## config.mk

```make
export PLATFORM = asap7
export DESIGN_NAME = tsm_fourinput_allproducts_accumulator
export DESIGN_NICKNAME = d
export VERILOG_FILES = /design/src/rtl/tsm_fourinput_allproducts_accumulator.sv
export SDC_FILE = /design/constraint.sdc
export NUM_CORES = 1
export LEC_CHECK = 0
export BUFFER_PORTS_ARGS = -buffer_cell BUFx2_ASAP7_75t_R
export CORE_MARGIN = 1
export CORE_UTILIZATION = 40
export CORNER = TC
export DETAILED_ROUTE_END_ITERATION = 10
export HOLD_SLACK_MARGIN = 3.0
export PLACE_DENSITY = 0.62
export SLEW_MARGIN = 20
export SYNTH_ARGS = -nofsm -noshare
export SYNTH_HDL_FRONTEND = slang
export SYNTH_SLANG_ARGS = --single-unit
export TNS_END_PERCENT = 100
```

## constraint.sdc

```tcl
# times in ps, capacitances in fF
create_clock -name clk -period 897 [get_ports clk]
set_input_delay 134.55 -clock clk [delete_from_list [all_inputs] [get_ports clk]]
set_output_delay 134.55 -clock clk [all_outputs]
set_load 1 [all_outputs]
```

## src/rtl/tsm_fourinput_allproducts_accumulator.sv

```systemverilog
`default_nettype none
// ============================================================================
// Module   : tsm_fourinput_allproducts_accumulator
// Purpose  : Time-sharing-masking monomial accumulator for four-variable
//            S-box stages. Takes one share tuple (x,y,z,w) per beat for
//            NUM_SHARES beats. It keeps the four running share sums and all
//            eleven cross-monomials (xy .. xyzw). After the last share it
//            presents the 15 products with a valid/ready handshake.
// Ports    : clk, rst (sync, active-high)
//            in_valid/in_ready, x/y/z/w_share [WIDTH] : share beat input
//            flush        : drop partial tuple / pending result, go idle
//            share_idx    : index of next expected share
//            out_valid/out_ready, *_acc [WIDTH] : accumulated products
// Options  : TSM_ZERO_ON_IDLE_EN - force all *_acc outputs to 0 while
//            out_valid is low (internal registers unaffected)
// Revision : 1.0 - initial release
// ============================================================================
module tsm_fourinput_allproducts_accumulator #(
  parameter int NUM_SHARES = 3,
  parameter int WIDTH      = 1,
  parameter int IDXW       = $clog2(NUM_SHARES)
) (
  input  logic             clk,
  input  logic             rst,
  input  logic             in_valid,
  output logic             in_ready,
  input  logic [WIDTH-1:0] x_share,
  input  logic [WIDTH-1:0] y_share,
  input  logic [WIDTH-1:0] z_share,
  input  logic [WIDTH-1:0] w_share,
  input  logic             flush,
  output logic [IDXW-1:0]  share_idx,
  output logic             out_valid,
  input  logic             out_ready,
  output logic [WIDTH-1:0] x_acc,
  output logic [WIDTH-1:0] y_acc,
  output logic [WIDTH-1:0] z_acc,
  output logic [WIDTH-1:0] w_acc,
  output logic [WIDTH-1:0] xy_acc,
  output logic [WIDTH-1:0] xz_acc,
  output logic [WIDTH-1:0] xw_acc,
  output logic [WIDTH-1:0] yz_acc,
  output logic [WIDTH-1:0] yw_acc,
  output logic [WIDTH-1:0] zw_acc,
  output logic [WIDTH-1:0] xyz_acc,
  output logic [WIDTH-1:0] xyw_acc,
  output logic [WIDTH-1:0] xzw_acc,
  output logic [WIDTH-1:0] yzw_acc,
  output logic [WIDTH-1:0] xyzw_acc
);

  typedef enum logic [1:0] {
    ST_IDLE  = 2'd0,
    ST_ACCUM = 2'd1,
    ST_DONE  = 2'd2
  } state_t;

  localparam logic [IDXW-1:0] C_LAST_IDX = IDXW'(NUM_SHARES - 1);

  state_t          state_q, state_d;
  logic [IDXW-1:0] share_idx_q, share_idx_d;

  // Monomials are indexed by a 4-bit variable-set mask:
  // bit0 = x, bit1 = y, bit2 = z, bit3 = w (e.g. 5 = xz, 15 = xyzw).
  logic [WIDTH-1:0] mono_q [1:15];
  logic [WIDTH-1:0] mono_d [1:15];

  logic [WIDTH-1:0] w_share_v [0:3];
  logic [WIDTH-1:0] w_prod    [0:15];   // AND of incoming shares over mask
  logic [WIDTH-1:0] w_mono    [0:15];   // registered monomials, M_empty = 1
  logic             w_beat;

  assign w_share_v[0] = x_share;
  assign w_share_v[1] = y_share;
  assign w_share_v[2] = z_share;
  assign w_share_v[3] = w_share;

  assign in_ready  = (state_q != ST_DONE);
  assign out_valid = (state_q == ST_DONE);
  assign share_idx = share_idx_q;
  assign w_beat    = in_valid && in_ready;

  always_comb begin : comb_products
    for (int t = 0; t < 16; t++) begin
      w_prod[t] = (t[0] ? w_share_v[0] : {WIDTH{1'b1}})
                & (t[1] ? w_share_v[1] : {WIDTH{1'b1}})
                & (t[2] ? w_share_v[2] : {WIDTH{1'b1}})
                & (t[3] ? w_share_v[3] : {WIDTH{1'b1}});
    end
    w_mono[0] = {WIDTH{1'b1}};
    for (int s = 1; s < 16; s++) begin
      w_mono[s] = mono_q[s];
    end
  end

  always_comb begin : comb_next
    state_d     = state_q;
    share_idx_d = share_idx_q;
    for (int s = 1; s < 16; s++) begin
      mono_d[s] = mono_q[s];
    end

    if (flush) begin
      state_d     = ST_IDLE;
      share_idx_d = '0;
      for (int s = 1; s < 16; s++) begin
        mono_d[s] = '0;
      end
    end else if (state_q == ST_DONE) begin
      if (out_ready) begin
        state_d = ST_IDLE;
      end
    end else if (w_beat) begin
      if (share_idx_q == C_LAST_IDX) begin
        state_d     = ST_DONE;
        share_idx_d = '0;
      end else begin
        state_d     = ST_ACCUM;
        share_idx_d = share_idx_q + 1'b1;
      end

      for (int s = 1; s < 16; s++) begin
        if (share_idx_q == '0) begin
          // First share: previous results are irrelevant, load fresh products.
          mono_d[s] = w_prod[s];
        end else begin
          // Expand prod_v (A_v ^ s_v) over every subset T of S moved to the
          // new share; the complementary subset comes from the old monomial.
          mono_d[s] = '0;
          for (int t = 0; t < 16; t++) begin
            if ((t & ~s) == 0) begin
              mono_d[s] = mono_d[s] ^ (w_mono[s & ~t] & w_prod[t]);
            end
          end
        end
      end
    end
  end

  always_ff @(posedge clk) begin
    if (rst) begin
      state_q     <= ST_IDLE;
      share_idx_q <= '0;
      for (int s = 1; s < 16; s++) begin
        mono_q[s] <= '0;
      end
    end else begin
      state_q     <= state_d;
      share_idx_q <= share_idx_d;
      for (int s = 1; s < 16; s++) begin
        mono_q[s] <= mono_d[s];
      end
    end
  end

  logic [WIDTH-1:0] w_out_mask;
`ifdef TSM_ZERO_ON_IDLE_EN
  assign w_out_mask = {WIDTH{out_valid}};
`else
  assign w_out_mask = {WIDTH{1'b1}};
`endif

  assign x_acc    = mono_q[1]  & w_out_mask;
  assign y_acc    = mono_q[2]  & w_out_mask;
  assign z_acc    = mono_q[4]  & w_out_mask;
  assign w_acc    = mono_q[8]  & w_out_mask;
  assign xy_acc   = mono_q[3]  & w_out_mask;
  assign xz_acc   = mono_q[5]  & w_out_mask;
  assign xw_acc   = mono_q[9]  & w_out_mask;
  assign yz_acc   = mono_q[6]  & w_out_mask;
  assign yw_acc   = mono_q[10] & w_out_mask;
  assign zw_acc   = mono_q[12] & w_out_mask;
  assign xyz_acc  = mono_q[7]  & w_out_mask;
  assign xyw_acc  = mono_q[11] & w_out_mask;
  assign xzw_acc  = mono_q[13] & w_out_mask;
  assign yzw_acc  = mono_q[14] & w_out_mask;
  assign xyzw_acc = mono_q[15] & w_out_mask;

endmodule
`default_nettype wire
```

After elaboration in Yosys (flattened, before gate mapping)
Memories as Yosys holds them, arrays and structs flattened.
Index checks and enable logic that the tools add are counted.
{"block": "totals", "n_memories": 1, "regBits": 4, "ramBits": 15, "inputBits": 9}
{"memory": "mono_q", "depth": 15, "word_bits": 1, "read_ports": 15, "rd_clocked_by_memory_dff": 0, "wr": 15, "line": "65", "source": "logic [WIDTH-1:0] mono_q [1:15];"}
{"block": "op_classes", "reduce_logical": 6, "eq_ne": 4, "muxes": 41, "n_bitwise": 142, "addsub": 1}
{"op": "$xor 1x1->1", "count": 65}
{"op": "$and 1x1->1", "count": 61}
{"op": "$mux 15", "count": 3}
{"op": "$mux 1", "count": 33}
{"op": "$or 1x1->1", "count": 15}
{"op": "$mux 2", "count": 5}
{"op": "$eq 2x2->1 const B", "count": 2}
{"op": "$reduce_and 2->1", "count": 2}
{"op": "$add 2x1->2 const B", "count": 1}
{"op": "$logic_not 2->1", "count": 1}
{"op": "$ne 2x1->1 const B", "count": 1}
{"op": "$ne 2x2->1 const B", "count": 1}
{"op": "$reduce_bool 2->1", "count": 1}
{"op": "$reduce_or 2->1", "count": 1}
{"op": "$logic_and 1x1->1", "count": 1}
{"op": "$not 1->1", "count": 1}

Logic depth before layout (Yosys ltp)
Gate-level depths: netlist of the first run.
An unclocked memory read counts as a cell.
{"block": "depth", "ltp_word": 22, "depth_mapped": 9, "mapped_depth_nobuf": 8}

Worst setup path after synthesis of the first run
No wires, ideal clock.
{"block": "synth_timing", "kind": "in2reg", "from": "input port x_share", "to": "register, netlist name mono_q[0][15]", "path_slack_ps": 504.6, "stages": 9, "setup_ps": 6.8, "arrival_ps": 385.6, "required_ps": 890.2, "cell_sequence": "INVx1 > BUFx2 > OA211x2 > OA21x2 > XNOR2x1 > XNOR2x1 > OA211x2 > OR4x1 > OA211x2"}
{"element": "from (decl)", "line": "27", "source": "input logic [WIDTH-1:0] x_share,"}

==> results.yml, run 1 <==
placement:
  finalWeightedCongestion: 0.535
  portBuffers: 27
  dp.cells: 356
  dp_slack_ps: 389
  hpwl_um: 509
clocking:
  cts_buffers: 3
  cts_sinks: 19
  cts_resized: 0
  cts.clk_slew.worst_paths_ps: 42
  cts_setup_buffers: 0
  ctsHoldBuffers: 0
  htree_levels: 1
  cts_root_buf: "BUFx2"
  clk_latency_ps: 51
  cts_tree: "done"
  clk_path_buf_depth: 2
pwr:
  leakagePower_nw: 33.8
  power_density_nw_per_um2: 2050
  power_frac_clock_pct: 24.5
  p_int_w: 0.0000473
  p_switching_w: 0.0000238
  seq_power_share_pct: 39.0
  combPwrFrac_pct: 36.6
  vdd_drop_max_v: 0.000667
  power.total_w: 0.0000712
  sw_frac_of_total_pct: 33.5
hold_path:
  min_from: "state_q[1]"
  hold_end: "state_q[1]"
  hold_class: "flip-flop to flip-flop"
  hold_depth: 2
timing:
  setup_viol: 0
  setup_slack_ps: 437
  maxSlewViolCount: 0
  rsz0062_at_grt: "no"
  hold_viol_final: 0
  tightest_slew_ps: 148
  slew_headroom_pct: 53.7
  fin_skew_ps: 5.83
  fin_crit_ps: 460
  max_clock_freq_ghz: 2.17
  setup_tns_ps: 0
  post-route-period-util_pct: 51.3
worst_setup_path:
  critical_path_arrival_ps: 508
  path_max_fanout: 30
  critPathMaxStageDelay_ps: 61
  worst-r2r-setup-slack_ps: 537
  critPathLaunchType: "input port"
  cpMostUsedCell: "OA211x2"
  cp.required_ps: 946
  r2r-end: "mono_q[0][15]"
  r2r.worst_path.cells: 8
  rr_startpoint: "mono_q[0][1]"
  worst_path_max_delay_cell: "INVx1"
  critPathCaptureType: "flip-flop"
  crit_type: "input port to flip-flop"
  path_cells: "BUFx2 -> INVx1 -> OA211x2 -> OA211x2 -> XNOR2x1 -> XNOR2x1 -> OA211x2 -> OR4x1 -> OA211x2"
logic_synthesis:
  synth_compound_area_share_pct: 31.7
  synthCells: 285
  syn_avg_cell_area_um2: 0.114
  synth_seq_cells: 19
  synth_nets: 294
  netlist.area_leader.share_pct: 17.1
  synth-xor-area-share_pct: 14.0
  ys_top_cells_by_area: "DFFHQNx1 17%, XNOR2x2 13%, AO21x1 8.4%"
  synth_adder_area_share_pct: 0
  yosysUniqueCellTypes: 34
  synth_area_um2: 32.4
  synth_top_cell_by_area: "DFFHQNx1"
  synth-seq-area-share_pct: 17.1
  synth_simple_gate_area_share_pct: 26.7
  synth_comb_area_leader: "compound AO/OA/AOI/OAI gates"
  yosysWarnings: 2
floorplan:
  rows: 33
  die_w_um: 11.0
  io_pins: 28
  coreArea_um2: 79.9
  start_util_pct: 40.5
  die_area_um2: 121
  fp.dieH_um: 11.0
finish:
  final_util_pct: 43.6
  nNetsFinal: 304
  fin_cells: 360
  drive_above_1_share_pct: 49.3
  final_cell_mix: "31 x AO21x1, 30 x BUFx2, 27 x AND2x2"
  diodes: 0
  synthToLayoutAreaGrowth_pct: 7.47
  layout_commonest_cell: "AO21x1"
drt:
  ant_nets: 0
  drt_wl_total_um: 728
  first_iter_violations: 76
  first_pass_iters: 4
  viasPerCell: 7.28
  drcViolationCount: 0
  wire_per_inst_um: 2.02
  vias: 2620
global_routing:
  grt_pass1_vias: 2294
  grt_usage_pct: 7.25
  grt-ovfl-total: 0
  grt_max_degree: 31
  grt_pass1_wl_mm: 1.14
run:
  maxCapViolations: 0
outcome:
  outcome: "finished clean"
## power by group through the flow
stage	Clock (W)	Sequential (W)	Combinational [W]
finish	0.0000174	0.0000278	0.0000260
global route	0.0000182	0.0000279	0.0000272
CTS	0.0000175	0.0000278	0.0000260
detailed placement	0	0.0000289	0.0000260
global placement	0	0.0000289	0.0000259
floorplan	0	0.0000279	0.0000240
## cell type report
cell class	count	area (um^2)
Tap cell	66	1.92
Timing Repair Buffer	27	1.97
Fill cell	479	45.1
Inverter	25	1.52
Clock buffer	4	0.423
Sequential cell	19	5.54
Multi-Input combinational cell	219	23.4
## critical path: cells and delay by family
kind            cells  cell delay (ps)
buf+inv             2              118
xor+xnor            2               49
simple gates        1               36
compound gates      4              163
## sequential cells by signal, indices dropped and copies added (netlist names)
| signal | flops |
|---|---|
| state_q | 2 |
| share_idx | 2 |
| mono_q | 15 |
## how the worst max path moves through the flow
stage / startpoint / slack [ps] / to / cells past startpoint
finish: x_share / 437 / mono_q[0][15] / 9
detailed placement: x_share / 389 / mono_q[0][15] / 9
global placement: x_share / 393 / mono_q[0][15] / 9
global route: x_share / 432 / mono_q[0][15] / 9
floorplan: x_share / 505 / mono_q[0][15] / 9
CTS: x_share / 445 / mono_q[0][15] / 9
## cells in the mapped netlist
cell type and instances:
NAND3x1 2, AO21x1 31, INVx1 12, OR3x1 10, OAI22x1 1, XNOR2x1 2, INVx3 2, AO22x1 2
NOR2x1 7, AOI221x1 1, AND3x1 25, BUFx3 1, AOI22x1 1, BUFx2 16, DFFHQNx1 19, BUFx4f 3
BUFx6f 2, AND4x1 5, AOI21x1 3, INVx2 8, AO32x1 3, NAND2x1 14, AO221x1 2, OR2x2 2
XNOR2x2 26, INVx8 2, OA21x2 25, AOI211x1 2, AND2x2 27, OR4x1 2, INVx4 1, NOR3x1 1
OAI21x1 4, OA211x2 21
## logic make-up (layout without fill, tap and decap cells)
group	Yosys count	after routing
flip-flops	19	19
buffers and inverters	47	56
AO/OA/AOI/OAI	96	96
XOR/XNOR	28	28
AND/OR/NAND/NOR	95	95
## through the flow
step / area (um^2) / hold slack, ps
CTS: 34.8 / 74.4
finish: 34.8 / 73.8
global route: 34.8 / 79.6
global placement: 34.4 / 74.3
floorplan: 32.4 / 72.5
detailed placement: 34.4 / 75.7
## layer usage
metal  share of wire [%]  global-route usage, %  wire [um]
M4                   7.7                   1.88         56
M3                    50                   14.9        364
M7                     0                      0          0
M5                   1.2                   1.17          9
M2                    41                   16.9        298
M6                     0                      0          0
Power figures use the tool's default switching activity.
==> run 2: changes to the inputs <==
PLACE_DENSITY = 0.64   (was 0.62)
clock period = 400 ps   (was 897 ps; I/O delays follow)
==> run 2 against run 1 <==
Cell count grew 2.5%. Combinational power grew 140%. Global-route usage is 0.23 points higher. Core utilization up 1.1 points. Die area unchanged. Sequential power increased by 120%. Clock skew shrank 1.2 ps. Power rose by 130%. Largest power group unchanged.
==> results.yml, run 2 (synthesis results as in run 1) <==
pwr:
  power_frac_clock_pct: 24.2
  leakagePower_nw: 35.0
  p_switching_w: 0.0000544
  power_density_nw_per_um2: 4550
  vdd_drop_max_v: 0.00144
  seq_power_share_pct: 38.1
  sw_frac_of_total_pct: 33.5
  p_int_w: 0.000108
  combPwrFrac_pct: 37.7
finish:
  final_util_pct: 44.6
  largest_reg_flops: 15
  finalInstanceArea_um2: 35.6
  layout_commonest_cell: "AO21x1"
  n_fill_cell: 436
  top_register: "mono_q"
  final_cell_mix: "31 x AO21x1, 30 x BUFx2, 27 x AND2x2"
  synthToLayoutAreaGrowth_pct: 10.1
  drive_above_1_share_pct: 50.8
  multi_input_area_um2: 23.4
  diodes: 0
  nNetsFinal: 313
  regArea_um2: 5.54
timing:
  post-route-period-util_pct: 89.8
  setup_tns_ps: 0
  fin_crit_ps: 359
  rsz0062_at_grt: "no"
  hold_viol_final: 0
  max_clock_freq_ghz: 2.78
  tightest_slew_ps: 154
  setup_viol: 0
  maxSlewViolCount: 0
  fin_skew_ps: 4.63
  slew_headroom_pct: 51.9
worst_setup_path:
  path_cells: "INVx8 -> OA211x2 -> OA211x2 -> XNOR2x1 -> XNOR2x1 -> OA211x2 -> OR4x1 -> OA211x2"
  cpMostUsedCell: "OA211x2"
  endpoint: "mono_q[0][15]"
  critical_path_arrival_ps: 411
  critPathLaunchType: "flip-flop"
  rr_startpoint: "mono_q[0][2]"
  startpoint: "mono_q[0][2]"
  path_max_fanout: 9
  worst-r2r-setup-slack_ps: 41
  crit_type: "flip-flop to flip-flop"
  r2r-end: "mono_q[0][15]"
  cp.required_ps: 452
  critPathMaxStageDelay_ps: 100
  critPathCaptureType: "flip-flop"
  r2r.worst_path.cells: 8
  worst_path_max_delay_cell: "DFFHQNx1"
drt:
  wl_m4_um: 62
  m3_length_um: 369
  wire_per_inst_um: 2.03
  drcViolationCount: 0
  ant_nets: 0
  vias: 2637
  viasPerCell: 7.15
  wl_m2_um: 303
  drt_wl_total_um: 748
  first_iter_violations: 86
  first_pass_iters: 4
floorplan:
  coreArea_um2: 79.9
  io_pins: 28
  die_area_um2: 121
  rows: 33
  die_w_um: 11.0
  start_util_pct: 40.5
  fp.dieH_um: 11.0
global_routing:
  grt_pass1_wl_mm: 1.18
  grt-ovfl-total: 0
  grt_usage_pct: 7.48
  grt_pass1_vias: 2377
  grt_max_degree: 20
clocking:
  ctsHoldBuffers: 0
  cts_setup_buffers: 0
  htree_levels: 1
  clk_latency_ps: 50
  cts_buffers: 3
  cts_tree: "done"
  cts_resized: 0
  cts.clk_slew.worst_paths_ps: 42
  cts_root_buf: "BUFx2"
  cts_sinks: 19
  clk_path_buf_depth: 2
placement:
  finalWeightedCongestion: 0.567
  placed_area_um2: 35.2
  portBuffers: 27
  hpwl_um: 538
outcome:
  outcome: "finished clean"
hold_path:
  hold_class: "input port to flip-flop"
  hold_depth: 2
run:
  maxCapViolations: 0
==> run 2: changes by cell type in the layout (fill, tap and decap cells not counted) <==
cell	previous run	this run
BUFx3	0	8
BUFx6f	0	1
==> run 2: worst max-delay path, delay by kind of cell, from the launching register on <==
family | cells | cell delay [ps]
xor gates and xnor gates | 2 | 48
DFF | 1 | 100
and+or+nand+nor | 1 | 36
AOI/OAI and AO/OA | 4 | 156
buffers and inverters | 1 | 18
==> run 2: worst min path at each step <==
stage	from	end	slack, ps
after floorplan	out_ready	state_q[1]	63
after global placement	state_q[1]	state_q[1]	75
after detailed placement	state_q[1]	state_q[1]	76
after CTS	out_ready	state_q[1]	16
after global routing	out_ready	state_q[1]	14
final	out_ready	state_q[1]	17
==> run 2: area by class of cell <==
cell class                      count  area share [%]
Sequential cell                    19            15.5
Timing Repair Buffer               36            7.89
Inverter                           25            4.25
Tap cell                           66            5.40
Multi-Input combinational cell    219            65.7
Clock buffer                        4            1.19
==> run 2: through the flow <==
step	std cells	hold slack (ps)	total power (W)	worst slack, ps
floorplan	285	62.7	0.000116	81.1
global placement	365	74.7	0.000125	23.8
detailed placement	365	75.6	0.000125	21.7
CTS	369	16.3	0.000163	40.1
global route	369	14.0	0.000167	31.7
finish	369	17.2	0.000162	40.8
==> run 2: metal layers <==
layer  track usage, %  share of wire (%)  vias up
M7                  0                  0        -
M6                  0                  0        0
M5               1.13                1.6        0
M4               1.85                8.3       16
M3               15.3                 49      157
M2               17.8                 41     1436
M1                  -                  -     1028
==> run 2: power groups by stage <==
| stage | registers, W | logic [W] | clock network [W] |
|---|---|---|---|
| after CTS | 0.0000619 | 0.0000610 | 0.0000398 |
| final | 0.0000619 | 0.0000611 | 0.0000393 |
| after floorplan | 0.0000626 | 0.0000538 | 0 |
| after detailed placement | 0.0000644 | 0.0000608 | 0 |
| after global routing | 0.0000621 | 0.0000637 | 0.0000414 |
| after global placement | 0.0000644 | 0.0000607 | 0 |
